$ cat src/rtl/stbus_pkg.sv
// Shared types and default geometry for the ST-BUS frame controller.
package stbus_pkg;

  typedef enum logic {
    HUNT   = 1'b0,
    LOCKED = 1'b1
  } state_t;

  localparam int unsigned FRAME_LEN    = 512;
  localparam int unsigned POS_W        = $clog2(FRAME_LEN);
  localparam int unsigned DEF_CHANNELS = 32;
  localparam int unsigned DEF_BITS     = 8;
  localparam int unsigned DEF_WD_LIMIT = 64;

endpackage

$ cat src/rtl/stbus_edge_sync.sv
// Two-flop synchronizer with a one-cycle toggle pulse on every level change.
module stbus_edge_sync (
  input  logic clk,
  input  logic rst_n,
  input  logic din,
  output logic sync,
  output logic toggle
);

  logic meta_q;
  logic sync_q;
  logic prev_q;

  // Idle level after reset is high so a held-high pin produces no event.
  always_ff @(posedge clk or negedge rst_n) begin
    if (!rst_n) begin
      meta_q <= 1'b1;
      sync_q <= 1'b1;
      prev_q <= 1'b1;
    end else begin
      meta_q <= din;
      sync_q <= meta_q;
      prev_q <= sync_q;
    end
  end

  assign sync   = sync_q;
  assign toggle = sync_q ^ prev_q;

endmodule

$ cat src/rtl/stbus_frame_ctrl.sv
// ST-BUS frame alignment controller: tracks c4/f0, tracks bit/channel position.
// Optional c4 loss watchdog is built when STBUS_WATCHDOG_EN is defined.
module stbus_frame_ctrl
  import stbus_pkg::*;
#(
  parameter int unsigned CHANNELS = DEF_CHANNELS,
  parameter int unsigned BITS     = DEF_BITS,
  parameter int unsigned WD_LIMIT = DEF_WD_LIMIT
) (
  input  logic       clk50,
  input  logic       reset_n,
  input  logic       f0,
  input  logic       c4,
  input  logic       enable,
  input  logic [4:0] chan_sel,
  input  logic       int_ack,
  output logic       tx_shift_en,
  output logic       rx_sample_en,
  output logic [2:0] bit_cnt,
  output logic [4:0] chan_cnt,
  output logic       slot_window,
  output logic       frame_start,
  output logic       cpu_int,
  output logic       frame_err,
  output logic       locked
);

  localparam logic [POS_W-1:0] POS_LAST = POS_W'(CHANNELS * BITS * 2 - 1);

  logic rst_meta;
  logic rst_n_int;

  always_ff @(posedge clk50 or negedge reset_n) begin
    if (!reset_n) begin
      rst_meta  <= 1'b0;
      rst_n_int <= 1'b0;
    end else begin
      rst_meta  <= 1'b1;
      rst_n_int <= rst_meta;
    end
  end

  logic c4_lvl;
  logic c4_tog;
  logic f0_lvl;
  logic f0_tog_unused;

  stbus_edge_sync u_c4_sync (
    .clk    (clk50),
    .rst_n  (rst_n_int),
    .din    (c4),
    .sync   (c4_lvl),
    .toggle (c4_tog)
  );

  stbus_edge_sync u_f0_sync (
    .clk    (clk50),
    .rst_n  (rst_n_int),
    .din    (f0),
    .sync   (f0_lvl),
    .toggle (f0_tog_unused)
  );

  logic c4_rise;
  logic c4_fall;
  logic fs_event;
  logic wd_trip;

  assign c4_rise  = c4_tog & c4_lvl;
  assign c4_fall  = c4_tog & ~c4_lvl;
  assign fs_event = c4_fall & ~f0_lvl;

`ifdef STBUS_WATCHDOG_EN
  localparam int unsigned WD_W = $clog2(WD_LIMIT + 1);

  logic [WD_W-1:0] wd_cnt;

  // Saturates at the limit so a dead c4 trips exactly once.
  always_ff @(posedge clk50 or negedge rst_n_int) begin
    if (!rst_n_int) begin
      wd_cnt <= '0;
    end else if (c4_tog) begin
      wd_cnt <= '0;
    end else if (wd_cnt != WD_W'(WD_LIMIT)) begin
      wd_cnt <= wd_cnt + 1'b1;
    end
  end

  assign wd_trip = ~c4_tog & (wd_cnt == WD_W'(WD_LIMIT - 1));
`else
  localparam int unsigned WD_LIMIT_UNUSED = WD_LIMIT;

  assign wd_trip = 1'b0;
`endif

  state_t           state;
  state_t           state_nxt;
  logic [POS_W-1:0] pos;
  logic [POS_W-1:0] pos_nxt;
  logic [1:0]       miss;
  logic [1:0]       miss_nxt;
  logic             cpu_set;
  logic             at_last;

  assign at_last = (pos == POS_LAST);

  always_comb begin
    state_nxt    = state;
    pos_nxt      = pos;
    miss_nxt     = miss;
    cpu_set      = 1'b0;
    tx_shift_en  = 1'b0;
    rx_sample_en = 1'b0;
    frame_start  = 1'b0;
    frame_err    = 1'b0;

    if (c4_fall) begin
      pos_nxt = (fs_event || at_last) ? '0 : pos + 1'b1;
    end

    case (state)
      HUNT: begin
        miss_nxt = '0;
        if (enable && fs_event) begin
          state_nxt = LOCKED;
        end
      end
      LOCKED: begin
        tx_shift_en  = c4_fall & ~pos_nxt[0];
        rx_sample_en = c4_rise & pos[0];
        if (fs_event) begin
          frame_start = 1'b1;
          frame_err   = ~at_last;
          miss_nxt    = '0;
        end else if (c4_fall && at_last) begin
          miss_nxt = miss + 1'b1;
          if (miss == 2'd1) begin
            state_nxt = HUNT;
          end
        end
        if (c4_fall && at_last) begin
          cpu_set = 1'b1;
        end
        if (wd_trip) begin
          frame_err = 1'b1;
          state_nxt = HUNT;
        end
        if (!enable) begin
          state_nxt = HUNT;
        end
      end
      default: state_nxt = HUNT;
    endcase
  end

  always_ff @(posedge clk50 or negedge rst_n_int) begin
    if (!rst_n_int) begin
      state   <= HUNT;
      pos     <= '0;
      miss    <= '0;
      cpu_int <= 1'b0;
    end else begin
      state <= state_nxt;
      pos   <= pos_nxt;
      miss  <= miss_nxt;
      // A wrap in the same cycle as the acknowledge keeps the interrupt set.
      if (cpu_set) begin
        cpu_int <= 1'b1;
      end else if (int_ack) begin
        cpu_int <= 1'b0;
      end
    end
  end

  assign bit_cnt     = pos[3:1];
  assign chan_cnt    = pos[8:4];
  assign locked      = (state == LOCKED);
  assign slot_window = locked & (chan_cnt == chan_sel);

endmodule

$ cat config.mk
export PLATFORM = ihp-sg13g2
export DESIGN_NAME = stbus_frame_ctrl
export DESIGN_NICKNAME = d
export VERILOG_FILES = /design/src/rtl/stbus_pkg.sv /design/src/rtl/stbus_edge_sync.sv /design/src/rtl/stbus_frame_ctrl.sv
export SDC_FILE = /design/constraint.sdc
export NUM_CORES = 1
export LEC_CHECK = 0
export ABC_CLOCK_PERIOD_IN_PS = 1100
export BUFFER_PORTS_ARGS = -buffer_cell sg13g2_buf_2
export CAP_MARGIN = 20
export CORE_MARGIN = 20
export CORE_UTILIZATION = 48
export CTS_CLUSTER_DIAMETER = 80
export DETAILED_ROUTE_END_ITERATION = 10
export GPL_TIMING_DRIVEN = 0
export PLACE_DENSITY_LB_ADDON = 0.25
export SLEW_MARGIN = 20
export SYNTH_ARGS = -nofsm -noshare
export SYNTH_HDL_FRONTEND = slang
export SYNTH_SLANG_ARGS = --single-unit
$ cat constraint.sdc
create_clock -name clk50 -period 1.1 [get_ports clk50]
set_input_delay 0.055 -clock clk50 [delete_from_list [all_inputs] [get_ports clk50]]
set_output_delay 0.055 -clock clk50 [all_outputs]
set_load 0.01 [all_outputs]
* Word-level counts from Yosys, hierarchy flattened
Index checks and enable logic that the tools add are counted.
** Storage, ports and cells
- Register bits :: 20
- Bits of input ports :: 11
- Output and inout port bits :: 15
- Word-level logic and storage cells :: 55
** Operators by class
- Add/subtract/negate cells :: 2
- Equality and inequality tests :: 4
- Mux-type cells :: 21
- Bitwise operators :: 12
- Reductions and logical operators :: 4
** Operators with widths (number)
- $mux 1 :: 16
- $add 9x1->9 const B :: 1
- $eq 9x9->1 const B :: 1
- $mux 9 :: 1
- $and 1x1->1 :: 6
- $eq 5x5->1 :: 1
- $not 1->1 :: 5
- $mux 2 :: 2
- $pmux 2 s2 :: 1
- $ne 3x2->1 const B :: 1
- $add 2x1->2 const B :: 1
- $eq 2x1->1 const B :: 1
- $logic_and 1x1->1 :: 2
- $pmux 1 s2 :: 1
- $reduce_bool 2->1 :: 1
- $logic_or 1x1->1 :: 1
- $xor 1x1->1 :: 1

* Longest topological paths before layout
Gate-level depths: netlist of run 1.
- Word-level depth :: 9
- Depth in mapped cells :: 5
- Mapped depth without buffers :: 4

* Hierarchy
From an unflattened synthesis of run 1, not the netlist that was laid out.
** Unflattened totals
- Cell total of the unflattened synthesis :: 117
- Area total of the unflattened synthesis :: 1972.3 sq um
** Modules (own cells, without submodules)
- stbus_frame_ctrl :: instances 1, cells an instance 105, area each 1627.5 sq um, seq. area each 734.8 sq um
- stbus_edge_sync :: instances 2, cells an instance 6, area each 172.4 sq um, seq. area each 147.0 sq um

* Worst setup path after synthesis of run 1
OpenSTA, ideal clock, no wires.
- Path type :: reg-to-reg
- From :: register pos[4]
- To :: register miss[0]
- Library setup time :: 0.122 ns
- Arrival :: 0.871 ns
- Required time :: 0.978 ns
- Path slack :: 0.107 ns
- Cell stages (with the launch flop) :: 6
- Path buffers :: 1
- Clock period less this slack :: 0.993 ns
- Cell sequence :: dfrbpq_1 > and4_1 > buf_8 > nand3_1 > mux2_1 > a21oi_2
** On the way
- Longest elaborated chain between the ends :: 3
** Ends and longest elaborated chain
- start, declared :: line stbus_frame_ctrl.sv:98 : logic [POS_W-1:0] pos;
- start signal, assigned :: line stbus_frame_ctrl.sv:164 : pos <= pos_nxt;
- $eq 9x9->1 :: line stbus_frame_ctrl.sv:105 : assign at_last = (pos == POS_LAST);
- $logic_and 1x1->1 :: line stbus_frame_ctrl.sv:135 : end else if (c4_fall && at_last) begin
- $ne 3x2->1 (no line)
- end signal, assigned :: line stbus_frame_ctrl.sv:165 : miss <= miss_nxt;
- end, declared :: line stbus_frame_ctrl.sv:100 : logic [1:0] miss;
No other way between the ends.
A chain may end at the register's enable or synchronous reset.

* Worst setup path in the final report of run 1
- From :: register u_c4_sync.sync_q, in the netlist u_c4_sync.sync
- To :: output frame_err
** On the way
- Longest elaborated chain between the ends :: 5
- Elaborated cells on any way between the ends :: 6
- Classes of those cells :: mux (2); bitwise (4)
** Ends and longest elaborated chain
- start, declared :: line stbus_edge_sync.sv:11 : logic sync_q;
- start signal, assigned :: line stbus_edge_sync.sv:22 : sync_q <= meta_q;
- $xor 1x1->1 or $not 1->1 (tied branches) :: line stbus_edge_sync.sv:28, stbus_frame_ctrl.sv:70
- $and 1x1->1 (*) :: line stbus_frame_ctrl.sv:70 : assign c4_fall = c4_tog & ~c4_lvl;
- $and 1x1->1 (*) :: line stbus_frame_ctrl.sv:71 : assign fs_event = c4_fall & ~f0_lvl;
- $mux 1 (*) :: line stbus_frame_ctrl.sv:131 : if (fs_event) begin
- $mux 1 (*) :: line stbus_frame_ctrl.sv:121 : case (state)
- end, declared :: line stbus_frame_ctrl.sv:24 : output logic frame_err,
Every way passes the cells marked *; elsewhere a longest branch is shown, timed or not.

==> results.toml, run 1 <==
[global_routing]
grt_pass1_wl_um = 5290
grt_pass1_vias = 842
grt_overflow = 0
grt_max_degree = 9
grt_use_total_pct = 4.74
antenna_found_initial = 0

[logic_synthesis]
synthTopCellsByArea = "dfrbpq_1, xor2_1, o21ai_1, buf_1, nand2_1"
synth_commonest_cells = "dfrbpq_1, buf_1, nand2_1, o21ai_1"
synth.top_cell.area_share_pct = 52.9
synth.distinct_cells = 26
synth_top_flop_cell = "dfrbpq_1"
yosys.area.top_type = "dfrbpq_1"
syn_nets = 120
ys_seq_area_share_pct = 52.9
synth_most_common_cell = "dfrbpq_1"
syn_area_um2 = 1850
postSynthAreaPerCell_um2 = 17.0
yosysWarnings = 1
ys_ff_latch = 20
syn_inst = 109

[layout]
stdcell_area_um2 = 2340
regArea_um2 = 994
syn_to_final_growth_pct = 26.7
n_antenna_cell = 0
finalNetCount = 172
fillers = 181
drive_above_1_share_pct = 30.8
multiInputGateArea_um2 = 748

[pwr]
clockPowerShare_pct = 16.0
leakage_nw = 86.2
p_int_mw = 1.21
switching_power_mw = 0.266
vdd_drop_max_uv = 5310
power_density_nw_per_um2 = 629
switching_share_pct = 18.0
combPwrFrac_pct = 11.4
p_seq_share_pct = 72.5

[clock_tree]
cts_tree = "built"
insertion_delay_ns = 0.19
cts.root.buffer_cell = "buf_2"
cts_buffers = 5
cts.clk_slew.worst_paths_ns = 0.06
cts_buffer_depth = 2
cts_max_level = 2
clock_sinks = 20

[place]
placed_area_um2 = 2100
gp_congestion = 0.496
io_buffers = 25
dp_hpwl_um = 2660

[sta]
finClkSkew_ns = 0.00605
drv_slew = 0
drv_fanout = 0
hold_violations = 0
fmax_mhz = 962
timing_worst_slew_pin_value_ns = 0.240
relSlewSlack_pct = 90.4
finalHoldWorstSlack_ns = 0.0382
fin_crit_sh_pct = 94.5
min_period_ns = 1.04
setup_viol = 0

[run]
maxCapViolations = 0

[drt]
drt_iter0_drc = 80
num_vias = 874
drt_first_pass_iters = 4
viasPerCell = 5.50
routed_wl_um = 3610
avgRoutedWirePerCell_um = 22.7
drc_errors = 0
drtAntennaViolNets = 0

[floorplan]
start_util_pct = 52.7
core_um2 = 3510
rows = 15
design.die.area_um2 = 10400
tap-cell-count = 0
die_w_um = 102
ios = 26
die_y_um = 102

[min_path]
hold_class = "input port to asynchronous set/reset pin"

[status]
status = "complete, no violations"

[critical_path]
endpoint_kind = "primary output"
crit_required_ns = 1.04
cp_max_fo = 8
crit_path_start_kind = "register"
critPathKind = "register to primary output"
worstPathArrival_ns = 0.98
## critical path: stages, from the launching register on
cell	delay, ns
dfrbpq_2	0.21
nor2b_2	0.16
buf_8	0.12
nand2_2	0.07
nor2_2	0.07
and2_1	0.10
buf_2	0.08
## path summary, 6_finish.rpt
check / from / endpoint / slack, ns / cells after the start
setup / recovery: u_c4_sync.sync / frame_err / 0.06 / 6
hold / removal: reset_n / rst_meta / 0.04 / 1
setup reg to reg: pos[5] / pos[2] / 0.06 / 6
hold reg to reg: u_f0_sync.meta_q / u_f0_sync.sync / 0.21 / 0
max in group asynchronous: rst_n_int / pos[1] / 0.16 / 2
min in group clk50: int_ack / cpu_int / 0.05 / 3
## power by group through the flow
stage          registers, mW  clock network, mW  logic [mW]
2_1_floorplan           1.08                  0      0.0712
3_3_place_gp            1.09                  0       0.116
3_5_place_dp            1.08                  0       0.132
4_1_cts                 1.07              0.240       0.140
5_1_grt                 1.07              0.268       0.189
6_report                1.07              0.236       0.168
## cells in the final DEF, fill, tap and decap left out, types with 2 or more instances in the layout
cell	count
nor2_2	3
inv_1	7
nor2_1	4
dfrbpq_2	8
xnor2_1	4
xor2_1	6
nand2b_1	2
buf_8	2
o21ai_1	8
buf_1	26
nand4_1	5
buf_2	30
a21oi_2	2
a21oi_1	5
dlygate4sd3_1	3
dfrbpq_1	12
nand2_1	8
mux2_1	2
and2_1	4
nand3_1	7
## registers in the layout, indices dropped and copies added (netlist names)
| name | flops |
|---|---|
| pos | 9 |
| miss | 2 |
| cpu_int | 1 |
| locked | 1 |
| rst_meta | 1 |
| rst_n_int | 1 |
| u_c4_sync.meta_q | 1 |
| u_c4_sync.prev_q | 1 |
| u_c4_sync.sync | 1 |
| u_f0_sync.meta_q | 1 |
| u_f0_sync.sync | 1 |
## repair_timing
action                     4_1_cts  5_1_grt
setup endpoints to repair        7       12
pin swaps                        0        7
gates resized for setup          7       10
hold endpoints to repair         2        1
hold buffers                     2        1
setup buffers                    2       13
## metrics by stage
stage               utilization, %  setup slack (ns)  std cells  power [mW]  TNS [ns]
floorplan                        -             0.107        109        1.15         0
global placement              59.2            0.0389        134        1.20         0
detailed placement            59.8           0.00431        137        1.22         0
CTS                           63.0          0.000642        146        1.45         0
global route                  66.8          -0.00282        159        1.53  -0.00790
finish                        66.8            0.0605        159        1.48         0
## logic make-up after synthesis
kind of cell    after synthesis  share of synthesized area [%]
mux                           2                           1.96
flops                        20                           52.9
simple gates                 43                           21.3
compound gates               15                           7.94
other cells                   1                          0.392
xor+xnor                     10                           7.84
buf+inv                      18                           7.65
## per-layer routing
| metal | share of wire [%] | GRT usage, % | wire [µm] |
|---|---|---|---|
| Metal2 | 58 | 12.3 | 2100 |
| Metal3 | 40 | 7.32 | 1440 |
| Metal4 | 1.9 | 0 | 68 |
| Metal5 | 0 | 0 | 0 |
## final cells by class
cell class / count / share of cell area, %
flip-flops and latches: 20 / 42.4
multi-input cells: 70 / 31.9
repair buffers: 46 / 18.0
plain buffers: 10 / 3.79
clock buffers: 5 / 1.93
inverters: 7 / 1.63
tie cells: 1 / 0.310
(Power assumes the default switching activity.)
==> run 2, diff against run 1 <==
SETUP_SLACK_MARGIN = 0.1   (was unset)
==> run 2 against run 1 <==
Effect of this change: combinational power grew 8%; sequential power is essentially flat; register-to-register slack hardly changed; via count rose by 3.3%; clock-buffer cell count is the same; non-clock buffer count up 3; first-iteration DRC count is 8.8% higher; die area is the same; final cell count up 1.9%; worst setup slack worse by 0.0067 ns; core utilization is 2.0 points higher; critical path type unchanged; largest power group unchanged.
==> results.toml, run 2 (synthesis gave the netlist of run 1 again) <==
[sta]
rsz0062_at_grt = "yes"
fin_crit_sh_pct = 95.1
finalSetupTns_ns = 0
fmax_mhz = 956
relSlewSlack_pct = 89.8
timing_worst_slew_pin_value_ns = 0.257
finClkSkew_ns = 0.00579
finalHoldWorstSlack_ns = 0.0402
worst_slack_ns = 0.0538
hold_violations = 0
setup_viol = 0
min_period_ns = 1.05
drv_slew = 0
drv_fanout = 0

[global_routing]
grt_pass1_wl_um = 5410
antenna_found_initial = 0
grt_overflow = 0
grt_max_degree = 9
grt_use_total_pct = 4.82
grt_pass1_vias = 862

[layout]
final_common_cell = "buf_2"
n_antenna_cell = 0
syn_to_final_growth_pct = 30.5
regMostFlops = "pos"
fin_cells = 162
drive_above_1_share_pct = 33.3
stdcell_area_um2 = 2410
layout_common_cells = "buf_2, buf_1, dfrbpq_1"
top_regs = "pos x9, miss x2"
finalNetCount = 175
largest_reg_flops = 9
post-route-util_pct = 68.8

[place]
placed_area_um2 = 2100
io_buffers = 25
place_ws_ns = 0.00431
dpl.cell_count = 137
dp_hpwl_um = 2660
gp_congestion = 0.496

[drt]
num_vias = 903
routed_wl_um = 3760
wl_metal3_um = 1490
drt_first_pass_iters = 4
wl_metal4_um = 141
drc_errors = 0
avgRoutedWirePerCell_um = 23.2
drt_iter0_drc = 87
drtAntennaViolNets = 0
wl_metal2_um = 2130
viasPerCell = 5.57

[floorplan]
die_y_um = 102
design.die.area_um2 = 10400
ios = 26
core_um2 = 3510
die_w_um = 102
tap-cell-count = 0
start_util_pct = 52.7
rows = 15

[run]
maxCapViolations = 0

[clock_tree]
cts_max_level = 2
cts.clk_slew.worst_paths_ns = 0.06
cts.root.buffer_cell = "buf_2"
insertion_delay_ns = 0.18
cts_buffer_depth = 2
clock_sinks = 20
cts_buffers = 5
cts_tree = "built"

[critical_path]
critPathKind = "register to primary output"
worstPathArrival_ns = 0.99
crit_path_start_kind = "register"
endpoint_kind = "primary output"
cp_max_fo = 3
crit_required_ns = 1.04

[status]
status = "complete, no violations"

[min_path]
hold_class = "input port to asynchronous set/reset pin"

[pwr]
total_power_mw = 1.48
vdd_drop_max_uv = 5330
power_density_nw_per_um2 = 614
leakage_nw = 84.2
## run 2: routing by layer
layer	GRT usage, %	vias to the layer above	share of wire [%]
Metal5	0	-	0
Metal4	0	0	3.7
Metal3	7.39	31	40
Metal2	12.6	391	57
Metal1	-	481	-
## run 2: where the power goes
part	switching, mW	total (mW)	internal (mW)
registers	0.0324	1.07	1.04
clock network	0.142	0.233	0.0904
logic	0.0884	0.181	0.0925
## run 2: final cells by class
class | count | area (µm²)
Fill cell | 172 | 1100
Sequential cell | 20 | 994
Multi-Input combinational cell | 70 | 753
Timing Repair Buffer | 48 | 464
Buffer | 11 | 112
Clock buffer | 5 | 45.4
Inverter | 7 | 38.1
Tie cell | 1 | 7.26
## run 2: what timing repair did
item	CTS	global route
endpoints found under the setup margin	12	22
setup buffers	7	10
gates resized for setup	16	6
gates cloned	0	0
hold endpoints to repair	2	1
hold buffers	2	1
pin swaps	10	9
## run 2: final timing paths
check | startpoint | to | slack, ns | cells past startpoint
max | u_c4_sync.sync | frame_err | 0.05 | 7
min | reset_n | rst_meta | 0.04 | 1
max reg2reg | pos[4] | pos[2] | 0.07 | 6
min reg2reg | u_f0_sync.meta_q | u_f0_sync.sync | 0.21 | 0
max in group asynchronous | rst_n_int | u_f0_sync.sync | 0.22 | 2
min in group clk50 | int_ack | cpu_int | 0.05 | 3
## run 2: critical path: stages (launching register included)
cell and delay [ns]:
dfrbpq_2 0.20, nor2b_2 0.13, buf_8 0.10, buf_16 0.06, nand2_2 0.07, nor2_2 0.07
and2_1 0.10, buf_2 0.08
==> run 3, diff against run 2 <==
CTS_BUF_LIST = sg13g2_buf_16   (was unset)
==> run 3 against run 2 <==
Effect of this change: first-iteration DRC count is 52% lower; combinational power is 7% lower; worst setup slack better by 0.048 ns; cell area grew 4.9%; sequential cell count stayed put; critical endpoint unchanged.
==> results.toml, run 3 (synthesis gave the netlist of run 1 again) <==
[pwr]
power_density_nw_per_um2 = 842
total_power_mw = 2.13
leakage_nw = 81.7
vdd_drop_max_uv = 6360

[drt]
drc_errors = 0
num_vias = 910
routed_wl_um = 3760
drtAntennaViolNets = 0
drt_first_pass_iters = 4
viasPerCell = 5.69
drt_iter0_drc = 42
avgRoutedWirePerCell_um = 23.5

[floorplan]
die_y_um = 102
design.die.area_um2 = 10400
rows = 15
core_um2 = 3510
tap-cell-count = 0
start_util_pct = 52.7
die_w_um = 102
ios = 26

[layout]
syn_to_final_growth_pct = 36.9
top_regs = "pos x9, miss x2"
regMostFlops = "pos"
drive_above_1_share_pct = 33.1
n_antenna_cell = 0
fillers = 158
stdcell_area_um2 = 2530
multiInputGateArea_um2 = 748
regArea_um2 = 994
largest_reg_flops = 9
post-route-util_pct = 72.1
finalNetCount = 173
final_common_cell = "buf_2"
layout_common_cells = "buf_2, buf_1, dfrbpq_1"

[place]
dp_hpwl_um = 2660
gp_congestion = 0.496
place_ws_ns = 0.00431
placed_area_um2 = 2100
io_buffers = 25

[global_routing]
grt_max_degree = 9
antenna_found_initial = 0
grt_overflow = 0
grt_pass1_wl_um = 5570
grt_pass1_vias = 869
grt_use_total_pct = 5.12

[clock_tree]
cts_buffers = 5
cts_hold_buf = 0
clock_sinks = 20
cts.root.buffer_cell = "buf_16"
cts_buffer_depth = 2
insertion_delay_ns = 0.13
cts.clk_slew.worst_paths_ns = 0.02
cts_tree = "built"
cts_max_level = 2

[critical_path]
worstPathArrival_ns = 0.94
cp_max_fo = 8
crit_path_frequent_cell = "buf_8"
crit_buf_inv = 3
critPathKind = "register to primary output"
crit_required_ns = 1.04
endpoint_kind = "primary output"
crit_path_start_kind = "register"
cp_top_family = "simple AND/OR/NAND/NOR gates"
path_cells = "nor2b_2 -> buf_8 -> buf_8 -> nand2_2 -> nor2_2 -> and2_1 -> buf_2"
cpPeakStageDelay_ns = 0.19
cp_slowest_cell = "dfrbpq_2"

[sta]
finalSetupTns_ns = 0
hold_violations = 0
drv_slew = 0
rsz0062_at_grt = "yes"
worst_slack_ns = 0.101
relSlewSlack_pct = 90.2
drv_fanout = 0
min_period_ns = 0.999
fin_crit_sh_pct = 90.8
finClkSkew_ns = 0.00124
timing_worst_slew_pin_value_ns = 0.245
setup_viol = 0
fmax_mhz = 1000

[status]
status = "complete, no violations"

[run]
maxCapViolations = 0

[min_path]
hold_class = "input port to register"
## run 3: cell count changes in the layout (fill, tap and decap cells not counted), sizes merged
cell	before	now
dlygate4sd3	3	0
buf	61	62
## run 3: what timing repair did
item                       in CTS  in global routing
setup endpoints to repair      11                 18
resized for setup              14                  5
cloned                          0                  0
setup buffers                  10                  8
pin swaps                       1                  9
## run 3: cell type report
type                       instances  share of cell area [%]
timing repair buffer              46                    16.0
inverter                           7                    1.50
sequential                        20                    39.3
tie                                1                   0.287
clock buffer                       5                    8.95
multi-input combinational         70                    29.5
buffer                            11                    4.44
## run 3: power by group
group          switching (mW)  internal [mW]  total (mW)
Clock                   0.225          0.660       0.886
Combinational          0.0867         0.0825       0.169
Sequential             0.0324           1.04        1.08
Total                   0.344           1.79        2.13
## run 3: worst paths after layout
kind,from,slack (ns),cells after the start,to
hold reg to reg,u_f0_sync.meta_q,0.20,0,u_f0_sync.sync
setup / recovery,u_c4_sync.sync,0.10,7,frame_err
min in group asynchronous,reset_n,0.09,1,rst_meta
hold / removal,f0,0.03,2,u_f0_sync.meta_q
setup reg to reg,pos[4],0.13,6,pos[2]
max in group asynchronous,rst_n_int,0.25,2,pos[1]
## run 3: metal layers
| metal | vias to the layer above | routed length, µm | GRT usage [%] |
|---|---|---|---|
| Metal5 | - | 0 | 0 |
| Metal1 | 475 | - | - |
| Metal2 | 409 | 2110 | 13.6 |
| Metal3 | 26 | 1540 | 7.66 |
| Metal4 | 0 | 114 | 0 |
## run 3: worst reg2reg max path, stage by stage (launching register included)
cell and delay, ns:
dfrbpq_2 0.20, and4_1 0.19, buf_8 0.08, nand3_1 0.08, buf_4 0.11, a21oi_2 0.14
nor2_1 0.06
## run 3: through the flow
step | hold slack (ns) | std cells
final | 0.0288 | 160
after global routing | 0.0309 | 160
after CTS | 0.0223 | 152
after detailed placement | 0.166 | 137
after global placement | 0.164 | 134
after floorplan | 0.106 | 109
